### src/rtl/ps2_rx_frame.sv
// ============================================================================
// ps2_rx_frame : host-side PS/2 receiver (filter, sync, 11-bit frame check)
// Optional 4-entry byte FIFO with PS2RX_FIFO_EN.      Rev 1.0
// ============================================================================
`timescale 1ns/1ps
`default_nettype none

module ps2_rx_frame #(
  parameter int FILTER_LEN     = 8,
  parameter int TIMEOUT_CYCLES = 100000
) (
  input  logic       i_clk,
  input  logic       i_rst_n,
  input  logic       i_ps2_clk,
  input  logic       i_ps2_data,
  input  logic       i_rx_en,
`ifdef PS2RX_FIFO_EN
  input  logic       i_pop,
  output logic       o_overflow,
`endif
  output logic [7:0] o_data,
  output logic       o_valid,
  output logic       o_parity_err,
  output logic       o_frame_err,
  output logic       o_busy
);

  localparam logic [7:0]  c_filt_last = 8'(FILTER_LEN - 1);
  localparam logic [16:0] c_tmo_last  = 17'(TIMEOUT_CYCLES - 1);

  typedef enum logic [1:0] {
    S_IDLE  = 2'd0,
    S_SHIFT = 2'd1,
    S_CHECK = 2'd2
  } state_t;

  logic        r_clk_s1, r_clk_s2, r_dat_s1, r_dat_s2;
  logic        r_filt_clk, r_filt_d;
  logic [7:0]  r_filt_cnt;
  state_t      r_state, w_state_nxt;
  logic [3:0]  r_bitcnt, w_bitcnt_nxt;
  logic [9:0]  r_sr, w_sr_nxt;
  logic [16:0] r_tmo, w_tmo_nxt;
  logic        w_strobe, w_bit, w_tmo_hit;
  logic        w_good, w_perr, w_ferr;

  // Synchronisers idle high; the filtered clock only follows a run of equal samples
  always_ff @(posedge i_clk or negedge i_rst_n) begin
    if (!i_rst_n) begin
      r_clk_s1   <= 1'b1;
      r_clk_s2   <= 1'b1;
      r_dat_s1   <= 1'b1;
      r_dat_s2   <= 1'b1;
      r_filt_clk <= 1'b1;
      r_filt_d   <= 1'b1;
      r_filt_cnt <= 8'd0;
    end else begin
      r_clk_s1 <= i_ps2_clk;
      r_clk_s2 <= r_clk_s1;
      r_dat_s1 <= i_ps2_data;
      r_dat_s2 <= r_dat_s1;
      r_filt_d <= r_filt_clk;
      if (r_clk_s2 == r_filt_clk) begin
        r_filt_cnt <= 8'd0;
      end else if (r_filt_cnt == c_filt_last) begin
        r_filt_cnt <= 8'd0;
        r_filt_clk <= ~r_filt_clk;
      end else begin
        r_filt_cnt <= r_filt_cnt + 8'd1;
      end
    end
  end

  assign w_strobe  = r_filt_d & ~r_filt_clk;
  assign w_bit     = r_dat_s2;
  assign w_tmo_hit = (r_tmo == c_tmo_last);

  always_ff @(posedge i_clk or negedge i_rst_n) begin
    if (!i_rst_n) begin
      r_state  <= S_IDLE;
      r_bitcnt <= 4'd0;
      r_sr     <= 10'd0;
      r_tmo    <= 17'd0;
    end else begin
      r_state  <= w_state_nxt;
      r_bitcnt <= w_bitcnt_nxt;
      r_sr     <= w_sr_nxt;
      r_tmo    <= w_tmo_nxt;
    end
  end

  // Priority in SHIFT: RxEn drop, then timeout, then strobe
  always_comb begin
    w_state_nxt  = r_state;
    w_bitcnt_nxt = r_bitcnt;
    w_sr_nxt     = r_sr;
    w_tmo_nxt    = r_tmo;
    w_good       = 1'b0;
    w_perr       = 1'b0;
    w_ferr       = 1'b0;
    case (r_state)
      S_IDLE: begin
        w_tmo_nxt = 17'd0;
        if (i_rx_en && w_strobe && !w_bit) begin
          w_state_nxt  = S_SHIFT;
          w_bitcnt_nxt = 4'd0;
        end
      end
      S_SHIFT: begin
        if (!i_rx_en) begin
          w_state_nxt = S_IDLE;
        end else if (w_tmo_hit) begin
          w_state_nxt = S_IDLE;
          w_ferr      = 1'b1;
        end else if (w_strobe) begin
          w_sr_nxt     = {w_bit, r_sr[9:1]};
          w_tmo_nxt    = 17'd0;
          w_bitcnt_nxt = r_bitcnt + 4'd1;
          if (r_bitcnt == 4'd9) begin
            w_state_nxt = S_CHECK;
          end
        end else begin
          w_tmo_nxt = r_tmo + 17'd1;
        end
      end
      S_CHECK: begin
        w_state_nxt = S_IDLE;
        if (i_rx_en) begin
          if (!r_sr[9]) begin
            w_ferr = 1'b1;
          end else if (!(^r_sr[8:0])) begin
            w_perr = 1'b1;
          end else begin
            w_good = 1'b1;
          end
        end
      end
      default: begin
        w_state_nxt = S_IDLE;
      end
    endcase
  end

  logic r_perr, r_ferr;

  always_ff @(posedge i_clk or negedge i_rst_n) begin
    if (!i_rst_n) begin
      r_perr <= 1'b0;
      r_ferr <= 1'b0;
    end else begin
      r_perr <= w_perr;
      r_ferr <= w_ferr;
    end
  end

  assign o_parity_err = r_perr;
  assign o_frame_err  = r_ferr;
  assign o_busy       = (r_state != S_IDLE);

`ifdef PS2RX_FIFO_EN
  logic [7:0] r_fifo [0:3];
  logic [1:0] r_wr, r_rd;
  logic [2:0] r_cnt;
  logic       r_ovf;
  logic       w_pop, w_push, w_full;

  assign w_pop  = i_pop && (r_cnt != 3'd0);
  assign w_full = (r_cnt == 3'd4);
  // A pop in the same cycle frees the slot, so a full FIFO still accepts
  assign w_push = w_good && (!w_full || w_pop);

  always_ff @(posedge i_clk or negedge i_rst_n) begin
    if (!i_rst_n) begin
      for (int i = 0; i < 4; i++) begin
        r_fifo[i] <= 8'h00;
      end
      r_wr  <= 2'd0;
      r_rd  <= 2'd0;
      r_cnt <= 3'd0;
      r_ovf <= 1'b0;
    end else begin
      r_ovf <= w_good && w_full && !w_pop;
      if (w_push) begin
        r_fifo[r_wr] <= r_sr[7:0];
        r_wr         <= r_wr + 2'd1;
      end
      if (w_pop) begin
        r_rd <= r_rd + 2'd1;
      end
      r_cnt <= r_cnt + {2'b00, w_push} - {2'b00, w_pop};
    end
  end

  assign o_valid    = (r_cnt != 3'd0);
  assign o_data     = o_valid ? r_fifo[r_rd] : 8'h00;
  assign o_overflow = r_ovf;
`else
  logic [7:0] r_data;
  logic       r_valid;

  always_ff @(posedge i_clk or negedge i_rst_n) begin
    if (!i_rst_n) begin
      r_data  <= 8'h00;
      r_valid <= 1'b0;
    end else begin
      r_valid <= w_good;
      if (w_good) begin
        r_data <= r_sr[7:0];
      end
    end
  end

  assign o_valid = r_valid;
  assign o_data  = r_data;
`endif

endmodule

`default_nettype wire

### config.mk
export PLATFORM = asap7
export DESIGN_NAME = ps2_rx_frame
export DESIGN_NICKNAME = d
export VERILOG_FILES = /design/src/rtl/ps2_rx_frame.sv
export SDC_FILE = /design/constraint.sdc
export NUM_CORES = 1
export LEC_CHECK = 0
export BUFFER_PORTS_ARGS = -buffer_cell BUFx3_ASAP7_75t_R
export CAP_MARGIN = 20
export CORE_MARGIN = 3
export CORE_UTILIZATION = 47
export CORNER = BC
export DETAILED_ROUTE_END_ITERATION = 8
export PLACE_DENSITY = 0.64
export SLEW_MARGIN = 20
export SYNTH_ARGS = -nofsm -noshare
export SYNTH_HDL_FRONTEND = slang
export SYNTH_SLANG_ARGS = --single-unit
### constraint.sdc
# times in ps, capacitances in fF
create_clock -name i_clk -period 370 [get_ports i_clk]
set_input_delay 37 -clock i_clk [delete_from_list [all_inputs] [get_ports i_clk]]
set_output_delay 37 -clock i_clk [all_outputs]
set_load 2 [all_outputs]
==> run summary, run 1 <==
The run finished with clean final reports. The number of cells on the worst reg-to-reg path is 6. Of the cells placed in the final design, the portion with a size suffix greater than 1 is 0.217. The area share of fa/ha/maj cells after synthesis came out at 0. Of the total synthesized cell area, the portion taken by XOR and XNOR cells is 0.0486. The number of detailed-route iterations in the first pass is 3. The flop-to-flop setup slack came out at about 100 ps. The number of clock buffers inserted by TritonCTS came out at 9. The number of antenna cells inserted came out at 0.

The startpoint identified for the worst hold timing path is i_rx_en. The effective utilization at floorplan came out at 0.493. After floorplanning, the core was divided into 34 placement rows.

For hold timing, the worst endpoint is o_frame_err$_DFF_PN0_. After the last flow step, the layout net total stands at 374. The overall die area is between 200 and 250 um2. In this run the tool buffered the top-level ports with 16 buffer cells. After synthesis, the mean cell area works out to 0.150 um2. The complex-gate fraction of the synthesized area came out at 0.150.

The total power divided by cell area is 10500 nW/um2. The hold-critical path depth is 2. The violation count after the first detailed-route iteration came out at slightly above 80.

The post-synthesis instance area is 43.2 um2. The root buffer cell is BUFx2. The critical path data required time came out at 410 ps. In the finished design, the share of the clock period the worst path needs comes to 0.718. The number of vias after detailed routing came out at 2805.

The worst hold margin is roughly 9.7 ps. The number of placed I/O pins is 17. After detailed routing, the average wire length per cell comes to around 1.6 um. The number of synthesis warnings came out at 1. The largest total area in the synthesized netlist belongs to DFFASRHQNx1. The number of fill cells is 495. The number of sinks on the clock net is 58. The ratio of routed vias to standard cells came out at 6.35. The HPWL reported at the end of detailed placement is 505 um. Once the clock tree was built, the resizer swapped 0 gates to a different size. The class of the most critical hold timing path is input port to flop. The number of failing hold endpoints at the final stage came out at 0. The all-layer global routing usage is 0.0362. The timing-limited maximum frequency is ~3800 MHz. The critical register-to-register path endpoint is r_tmo[6]$_DFFE_PN0P_. The share of synthesized area in the top cell type comes to 0.509. The number of H-tree branching levels came out at 3. In this run the worst path has a maximum fanout of 24. Setup repair after global routing left no endpoint under its margin. The sequential share of the synthesized area came out at 0.509. The final routed DRC violation total came out at 0. The final routed wirelength across all metal layers came out at ~700 um. The max-capacitance violation count is 0. The synthesis-to-finish area growth came out at 16.1%. Sorting the synthesized cells by area gives the leading types as DFFASRHQNx1 51%, AND3x1 6.9%, INVx1 4.6%.

The global-route wire length before repair came out at 1190 um. The slew of the pin with the lowest slew margin is approximately 140 ps. The worst clock skew on the final layout is 4.18 ps. The count of distinct cell types in the synthesized netlist came out at 32. The die outline width is 15.6 um. The clock passes through at most 2 buffers. The number of cells produced by synthesis came out at approximately 290. The chip height is 15.6 um. The synthesized design contains 58 register bits. The clock period minus final worst setup slack is 266 ps.

After synthesis, the largest family of logic cells by area is simple AND/OR/NAND/NOR gates. The area share of and/or/nand/nor cells after synthesis came out at 0.226. The latest clock arrival within the worst-skew pair is 45 ps. STA classifies the critical path endpoint as a flop. Summed over all failing endpoints, the final setup total negative slack is 0 ps. The total congestion overflow after global routing is 0. The via count of the first global-routing pass came out at 2629. The worst register-to-register path begins at r_tmo[0]$_DFFE_PN0P_. The residual antenna-violating net count after detailed routing came out at 0. The worst supply voltage drop on vdd is between 2 and 3 mV. STA classifies the critical path startpoint as a flop. In this run the tightest slew margin relative to its limit is 0.568. The area of the core came out at 87.7 um2. The setup-violating endpoint count in the final report came out at 0. The critical path arrival came out at roughly 300 ps. Routability-driven placement finished with a final weighted congestion of between 0.5 and 0.6. After clock tree synthesis, the clock-pin slew on the worst setup and hold paths is 22 ps. Summed over all cells, the static leakage comes to 25.9 nW.

The max-slew violation count came out at 0. The worst setup path is of the flop to flop kind. Entering global routing, the biggest net connects about 60 pins. TritonCTS built the clock tree.
## registers in the layout (all words and copies together) (netlist names), 2 cells and up
register    count
r_filt_cnt      8
r_tmo          17
r_state         2
r_bitcnt        4
r_sr           10
o_data          8
## cells by family after synthesis
group,after synthesis
xor gates and xnor gates,13
DFF,58
other,1
AOI/OAI and AO/OA,59
and+or+nand+nor,105
buffers and inverters,52
## power breakdown
group,total (mW),internal [mW],switching [mW]
combinational,0.141,0.0664,0.0741
sequential,0.207,0.188,0.0198
clock,0.180,0.0909,0.0887
total,0.528,0.345,0.183
## cells in the mapped netlist
| library cell | count |
|---|---|
| AND2x2 | 9 |
| AND2x4 | 1 |
| AND3x1 | 34 |
| AND4x1 | 10 |
| AND5x1 | 5 |
| AO21x1 | 18 |
| AO21x2 | 2 |
| AO221x1 | 6 |
| AO22x1 | 2 |
| AO22x2 | 2 |
| AO32x1 | 2 |
| AOI21x1 | 16 |
| BUFx12f | 1 |
| BUFx2 | 4 |
| BUFx6f | 2 |
| DFFASRHQNx1 | 58 |
| INVx1 | 45 |
| NAND2x1 | 10 |
| NAND2x2 | 1 |
| NOR2x1 | 8 |
| OA211x2 | 3 |
| OA21x2 | 6 |
| OAI21x1 | 2 |
| OR2x2 | 7 |
| OR3x1 | 11 |
| OR4x1 | 6 |
| OR4x2 | 2 |
| OR5x1 | 1 |
| TIEHIx1 | 1 |
| XNOR2x1 | 1 |
| XNOR2x2 | 7 |
| XOR2x2 | 5 |
## stage by stage
step / setup WS, ps / total power, mW / utilization / std cells / cell area, um2
after floorplan: 147 / 0.338 / - / 345 / 45.7
after global placement: 110 / 0.351 / 0.550 / 422 / 48.2
after detailed placement: 108 / 0.352 / 0.550 / 422 / 48.2
after CTS: 104 / 0.529 / 0.572 / 442 / 50.2
after global routing: 95.8 / 0.547 / 0.572 / 442 / 50.2
final: 104 / 0.528 / 0.572 / 442 / 50.2
## cell usage in the layout (no fill, tap or decap), drive strengths merged, types with 10 or more instances in the layout
master and count:
DFFASRHQN 58, TIEHI 58, INV 48, AND3 34, BUF 33, AO21 20
AOI21 16, OR3 11, NAND2 11, AND4 10, AND2 10
## repair_timing
item / in CTS / in global routing
endpoints found under the hold margin: 2 / 0
setup buffers: 0 / 0
hold buffers: 4 / 0
## cell type report
cell class,instances,area (um2),share of cell area
sequential,58,22.0,0.438
multi-input combinational,177,18.4,0.366
tie,58,2.54,0.0506
tap,68,1.98,0.0395
inverter,45,1.97,0.0392
timing repair buffer,20,1.69,0.0337
clock buffer,13,1.41,0.0282
clock inverter,3,0.233,0.00465
## worst max-delay path, stage by stage, from the launching register on
cell and delay, ps:
DFFASRHQNx1 54, OR4x2 43, OR2x2 24, OR4x1 57
AND2x4 41, AND4x1 18, AO221x1 21
## metal layers
| layer | GRT usage | vias to the layer above | wire (um) |
|---|---|---|---|
| M1 | - | 1098 | - |
| M2 | 0.0829 | 1560 | 291 |
| M3 | 0.0680 | 134 | 331 |
| M4 | 0.0126 | 13 | 61 |
| M5 | 0.0135 | 0 | 16 |
| M6 | 0 | 0 | 0 |
| M7 | 0 | - | 0 |
## how the worst max path moves through the flow
stage	from	to	slack, ps
after CTS	r_tmo[0]$_DFFE_PN0P_	r_tmo[6]$_DFFE_PN0P_	104
after global routing	r_tmo[0]$_DFFE_PN0P_	r_tmo[6]$_DFFE_PN0P_	96
after floorplan	r_tmo[0]$_DFFE_PN0P_	r_tmo[10]$_DFFE_PN0P_	147
after detailed placement	r_tmo[0]$_DFFE_PN0P_	r_tmo[15]$_DFFE_PN0P_	108
final	r_tmo[0]$_DFFE_PN0P_	r_tmo[6]$_DFFE_PN0P_	104
after global placement	r_tmo[0]$_DFFE_PN0P_	r_tmo[15]$_DFFE_PN0P_	110
No activity file was read; power rests on OpenSTA's default activity.
==> inputs of run 2 (changes only) <==
--- a/config.mk
+++ b/config.mk
@@ -5,6 +5,7 @@
 export SDC_FILE = /design/constraint.sdc
 export NUM_CORES = 1
 export LEC_CHECK = 0
+export ABC_AREA = 1
 export BUFFER_PORTS_ARGS = -buffer_cell BUFx3_ASAP7_75t_R
 export CAP_MARGIN = 20
 export CORE_MARGIN = 3
==> constraint.sdc (replaced) <==
# times in ps, capacitances in fF
create_clock -name i_clk -period 250 [get_ports i_clk]
set_input_delay 25 -clock i_clk [delete_from_list [all_inputs] [get_ports i_clk]]
set_output_delay 25 -clock i_clk [all_outputs]
set_load 2 [all_outputs]
==> run summary, run 2 <==
The total congestion overflow after global routing is 0. In the global route stage, overall resource usage came out at 0.0384. The critical path arrival came out at around 270 ps. In this run the worst setup path begins at r_tmo[0]$_DFFE_PN0P_. The residual antenna-violating net count after detailed routing is 0. The setup-violating endpoint count in the final report is 0. For this run, the share of the core covered by cells in the final layout is 0.576.

The setup TNS is 0 ps. STA classifies the critical path endpoint as a flop. The number of synthesized register bits came out at 58. Setup repair after global routing left no endpoint under its margin. The HPWL reported at the end of detailed placement came out at 593 um. The library cell used most frequently in the layout, excluding fill and tap cells, is NAND2x1. The flow ran to the end, and the final reports show no timing, DRC or antenna violations. After clock tree synthesis, the setup repair step added 0 buffers. The flip-flop count of the largest register after layout is 17. In the layout the commonest cells are 64 x NAND2x1, 58 x INVx1, 58 x DFFASRHQNx1, 58 x TIEHIx1, 29 x OAI21x1.

In the final layout, the registers with the most flip-flops are r_tmo (17), r_sr (10). The number of detailed-route iterations in the first pass came out at 3. The latest clock arrival within the worst-skew pair came out at roughly 46 ps. Measured in cells, the most critical reg-to-reg path has a length of 10. For this run, the post-layout net count is 448.

In the post-synthesis netlist, the biggest area contributors are DFFASRHQNx1 45%, NAND2x1 11%, OAI21x1 6.9%. Between clock sinks in the finished design, the worst skew comes to between 3 and 4 ps. The max-capacitance violation count came out at 0. The commonest cells after synthesis are 64 x NAND2x1, 58 x DFFASRHQNx1, 58 x INVx1. The commonest register cell after synthesis is DFFASRHQNx1. The number of fill cells is 579. The hold-critical path depth came out at 3. The clock period minus final worst setup slack is 234 ps. The post-synthesis instance area came out at ~49 um2.

The flop-to-flop setup slack is 16 ps. DFFASRHQNx1 takes more of the synthesized area than any other cell. The H-tree was split into 3 levels.

The wire length per cell is 1.54 um. TritonCTS built the clock tree. The count of buffers from port buffering is 16. The global-route wire length before repair is 1330 um. The synthesis-to-finish area growth came out at 16.0%.

The total power divided by cell area came out at 15200 nW/um2. For this run, asynchronously set or reset flops after synthesis account for 1.00. In this run the clock root is driven by a BUFx2. The final weighted congestion in routability-driven placement is about 0.55. The ratio of routed vias to standard cells is 5.84. The overall die area is 263 um2. The effective utilization at floorplan is 0.497. The number of failing hold endpoints at the final stage is 0.

The largest register by flop count is r_tmo. The slew of the pin with the lowest slew margin is 79.0 ps. The cell count after synthesis came out at 351. The clock passes through at most 2 buffers.

The end of the worst hold path is o_parity_err$_DFF_PN0_. The origin of the critical flop-to-flop path is r_tmo[0]$_DFFE_PN0P_. The pin count of the biggest net entering global routing came out at 28. The critical register-to-register path endpoint is r_sr[0]$_DFFE_PN0P_. Of the cells placed in the final design, the portion with a size suffix greater than 1 is 0.205. The number of clock buffers inserted by TritonCTS is 9. The sequential share of the synthesized area is 0.449.

The worst hold path begins at i_rx_en. The final routed DRC violation total came out at 0. The final critical-path share of the clock period is 0.937. Yosys instantiated no cell more often than NAND2x1. The number of placed I/O pins came out at 17. The max-slew violation count came out at 0. After clock tree synthesis, the clock-pin slew on the worst setup and hold paths is 22 ps. The path class of the tightest hold or removal check is input port to flop. The final routed wirelength across all metal layers came out at 799 um. After floorplanning, the core was sized to cover 98.7 um2. The worst-path maximum fanout is 20. The chip height came out at 16.2 um.

The violation count after the first detailed-route iteration is 77. The leakage power of the design came out at 27.0 nW. The critical path class is flop to flop. The number of vias after detailed routing came out at 3037. The number of antenna cells inserted is 0. The critical path data required time is 281 ps. The via count of the first global-routing pass came to roughly 2800.

The average instance in the mapped netlist occupies between 0.1 and 0.15 um2. STA classifies the critical path startpoint as a flop. IR analysis of the VDD net gives a maximum drop of 5.64 mV. After synthesis, the netlist uses 28 different library cells. The worst pin sits at a relative slew slack of 0.753. The timing-limited maximum frequency is 4270 MHz. The number of synthesis warnings came out at 1. From left edge to right edge, the die measures 16.2 um. The area share of the largest cell type after synthesis came out at 0.449. After floorplanning, the core was divided into 36 placement rows. The number of sinks on the clock net came out at 58.
[run 2: timing repair]
action | in CTS | in global routing
resized for setup | 0 | 0
hold buffers | 11 | 0
endpoints found under the hold margin | 32 | 0
[run 2: per-layer routing]
metal | wire [um] | track usage
M4 | 56 | 0.0176
M2 | 381 | 0.0956
M3 | 352 | 0.0663
M6 | 0 | 0
M5 | 8 | 0.00858
M7 | 0 | 0
[run 2: how the worst max path moves through the flow]
stage,end,slack (ps),cells after the start
after floorplan,r_tmo[13]$_DFFE_PN0P_,48,9
final,r_sr[0]$_DFFE_PN0P_,16,10
after CTS,r_sr[6]$_DFFE_PN0P_,19,10
after detailed placement,r_sr[0]$_DFFE_PN0P_,23,10
after global placement,r_sr[0]$_DFFE_PN0P_,28,10
after global routing,r_sr[1]$_DFFE_PN0P_,5,10
[run 2: final cells by class]
| type | count | area [um2] | area share |
|---|---|---|---|
| clock buffers | 12 | 1.04 | 0.0182 |
| clock inverters | 4 | 0.306 | 0.00539 |
| inverters | 62 | 2.81 | 0.0495 |
| multi-input cells | 221 | 23.3 | 0.410 |
| flip-flops and latches | 58 | 22.0 | 0.387 |
| well taps | 72 | 2.10 | 0.0369 |
| tie cells | 58 | 2.54 | 0.0446 |
| repair buffers | 33 | 2.78 | 0.0490 |
[run 2: kinds of logic after synthesis]
logic type | Yosys count | synth area share
AND/OR/NAND/NOR | 139 | 0.268
buffers and inverters | 71 | 0.0756
flip-flops | 58 | 0.449
XOR/XNOR | 16 | 0.0526
AO/OA/AOI/OAI | 66 | 0.154
other | 1 | 0.000892
[run 2: power by group]
group	internal, mW	switching (mW)	total, mW
registers	0.262	0.0379	0.300
logic	0.114	0.220	0.334
clock network	0.0933	0.136	0.229
[run 2: metrics by stage]
stage,area (um2),setup WS [ps],hold WS (ps),instances,power [mW]
3_3_place_gp,54.7,28.4,25.3,493,0.637
4_1_cts,56.8,18.8,5.11,520,0.871
6_report,56.8,15.8,5.74,520,0.863
3_5_place_dp,54.7,23.4,25.3,493,0.640
2_1_floorplan,51.5,48.1,-0.792,408,0.597
5_1_grt,56.8,5.37,3.25,520,0.901
[run 2: worst max-delay path, stage by stage (launching register included)]
cell and delay [ps]:
DFFASRHQNx1 58, NOR2x2 19, NAND2x2 13, NOR2x1 12, NAND2x1 8, OAI21x1 23
NOR2x1 16, NAND2x1 10, BUFx3 33, NAND2x1 13, OAI21x1 7
==> inputs of run 3 (changes only) <==
--- a/config.mk
+++ b/config.mk
@@ -13,6 +13,7 @@
 export CORNER = BC
 export DETAILED_ROUTE_END_ITERATION = 8
 export PLACE_DENSITY = 0.64
+export SKIP_CTS_REPAIR_TIMING = 1
 export SLEW_MARGIN = 20
 export SYNTH_ARGS = -nofsm -noshare
 export SYNTH_HDL_FRONTEND = slang
==> constraint.sdc (replaced) <==
# times in ps, capacitances in fF
create_clock -name i_clk -period 290 [get_ports i_clk]
set_input_delay 29 -clock i_clk [delete_from_list [all_inputs] [get_ports i_clk]]
set_output_delay 29 -clock i_clk [all_outputs]
set_load 2 [all_outputs]
==> run summary, run 3 (synthesis gave the netlist of run 2 again) <==
The number of failing hold endpoints at the final stage is 0. For this run, design rule violations remaining after detail routing come to 0. The final critical-path share of the clock period came out at 0.797.

The dominant cell type by count on the critical path is NAND2x1. On the critical path, the stage with the largest delay is an instance of DFFASRHQNx1. Counting instances, the worst hold path has a depth of 3.

The clock period minus final worst setup slack is 231 ps. The largest register by flop count is r_tmo. The timing-limited maximum frequency came out at between 4000 and 5000 MHz. The number of detailed-route iterations in the first pass is 2. Headroom to the max-slew limit came out at 0.512. The number of clock buffers inserted by TritonCTS is 9. The violation count after the first detailed-route iteration came out at 72. The critical path is of the flop to flop type. The delay of the slowest critical-path stage is approximately 59 ps.

The area occupied by multi-input gates is between 20 and 25 um2. Of the cells placed in the final design, the portion with a size suffix greater than 1 is 0.193. In the final layout, the registers with the most flip-flops are r_tmo (17), r_sr (10). The flip-flop count of the largest register after layout came out at 17. The count of buffers from port buffering is 16. The all-layer global routing usage is 0.0368.

The clock transition at the registers of the reported paths is 23 ps. The root buffer cell is BUFx2. In this run the number of H-tree levels came out at 3. After global routing the overflow that remains totals 0.

The path class of the tightest hold or removal check is input port to flop. The kind of cell adding the most delay to the critical path is simple AND/OR/NAND/NOR gates. The overall die area is 263 um2. The effective utilization at floorplan is 0.497. The area occupied by registers came out at around 22 um2. Setup repair after global routing left no endpoint under its margin. The die outline width is about 16 um. Once detail routing completed, the nets flagged for antenna violations numbered 0. The number of fill cells came out at 531. TritonCTS built the clock tree. Max-cap violations in this run came to 0. The max-slew violation count is 0. The synthesis-to-finish area growth is 14.6%.

The final routed wirelength across all metal layers came out at slightly below 800 um. The area of the core came out at 98.7 um2. Entering global routing, the biggest net connects 59 pins.

The critical path data required time came out at 321 ps. The length of routed M4 wiring is 60 um. The global-route wire length before repair came out at ~1300 um. The signal on the critical path passes through NOR2x2 > NAND2x2 > NOR2x1 > NAND2x1 > OAI21x1 > NOR2x1 > NAND2x1 > BUFx3 > NAND2x1 > OAI21x1. The final core utilization is 0.569. The number of vias after detailed routing is around 3000. The startpoint kind of the worst setup timing path is a flop. The wire length per cell is ~1.5 um. The latest clock arrival within the worst-skew pair came out at 45 ps. For this run, the post-layout net count is 441. Dividing the detail-routed via count by the number of cells gives 5.90. The HPWL reported at the end of detailed placement came out at 574 um.

STA classifies the critical path endpoint as a flop. Detailed routing placed a total of about 340 um of wire on M3. The post-route M2 wirelength is 362 um.

The slew of the pin with the lowest slew margin is 156 ps. The critical path depth came out at 10. The clock drives 58 sinks. Setup violations remaining at the end of the flow were counted as 0. The number of antenna cells inserted came out at 0. The run finished with clean final reports. The leakage power of the design is 26.3 nW. Leaving out fill and tap cells, the most frequent cell in the layout is NAND2x1. The total power divided by cell area is between 10000 and 15000 nW/um2. For the worst flop-to-flop path, the logic depth is 10. The clock passes through at most 2 buffers. The critical path arrival is 262 ps.

The chip height is 16.2 um. In this run the worst path has a maximum fanout of 20. The number of buffer and inverter stages on the critical path came out at 1. The setup TNS came out at 0 ps. The worst supply voltage drop on vdd came out at between 4 and 5 mV. The final weighted congestion in routability-driven placement is ~0.53. The design draws 0.735 mW.

The number of placed I/O pins came out at 17. The via count of the first global-routing pass is 2651. The worst clock skew on the final layout came out at around 4.3 ps. The top cell types in the final layout, fill and taps aside, are 64 x NAND2x1, 58 x INVx1, 58 x DFFASRHQNx1, 58 x TIEHIx1, 29 x OAI21x1.

The highest metal layer carrying signal wires in the routed design is M5. The number of placement rows is 36.
[run 3: cell count changes in the layout (fill, tap and decap cells not counted)]
| cell | delta |
|---|---|
| BUFx6f | -1 |
| BUFx8 | +1 |
| BUFx12 | -1 |
| INVx5 | +1 |
| INVx4 | -1 |
| BUFx3 | -2 |
| BUFx2 | -4 |
[run 3: worst min-delay path: stages]
cell   delay (ps)
BUFx2          10
BUFx3          11
BUFx2          12
[run 3: final timing paths]
path                                           start                     to  slack, ps
worst max-delay path            r_tmo[0]$_DFFE_PN0P_    r_sr[3]$_DFFE_PN0P_         59
worst min-delay path                       i_ps2_clk     r_clk_s1$_DFF_PN1_          4
worst max register to register  r_tmo[0]$_DFFE_PN0P_    r_sr[3]$_DFFE_PN0P_         59
worst min register to register    r_dat_s1$_DFF_PN1_     r_dat_s2$_DFF_PN1_         31
max in group asynchronous                    i_rst_n     r_clk_s1$_DFF_PN1_        207
min in group asynchronous                    i_rst_n  o_data[1]$_DFFE_PN0P_          8
[run 3: routing by layer]
layer / GRT usage / up-vias
M3: 0.0626 / 95
M5: 0.0108 / 0
M1: - / 1207
M7: 0 / -
M6: 0 / 0
M2: 0.0944 / 1709
M4: 0.0123 / 15
[run 3: report_power, final]
part / total [mW] / switching (mW) / internal [mW]
logic: 0.286 / 0.188 / 0.0973
registers: 0.259 / 0.0328 / 0.226
clock network: 0.190 / 0.117 / 0.0735
total: 0.735 / 0.338 / 0.397
[run 3: cell type report]
class                           instances  share of cell area
Multi-Input combinational cell        221               0.414
Sequential cell                        58               0.391
Inverter                               62              0.0501
Tie cell                               58              0.0451
Timing Repair Buffer                   26              0.0387
Tap cell                               72              0.0374
Clock buffer                           12              0.0174
Clock inverter                          4             0.00571
[run 3: through the flow]
stage | worst slack, ps | instance area, um2 | hold WS, ps | std cells
after floorplan | 88.1 | 51.5 | 3.21 | 408
after CTS | 60.9 | 55.7 | -21.9 | 506
after detailed placement | 64.6 | 54.4 | 29.3 | 490
after global routing | 48.8 | 56.2 | 0.546 | 513
after global placement | 67.8 | 54.4 | 29.3 | 490
final | 58.7 | 56.2 | 3.69 | 513
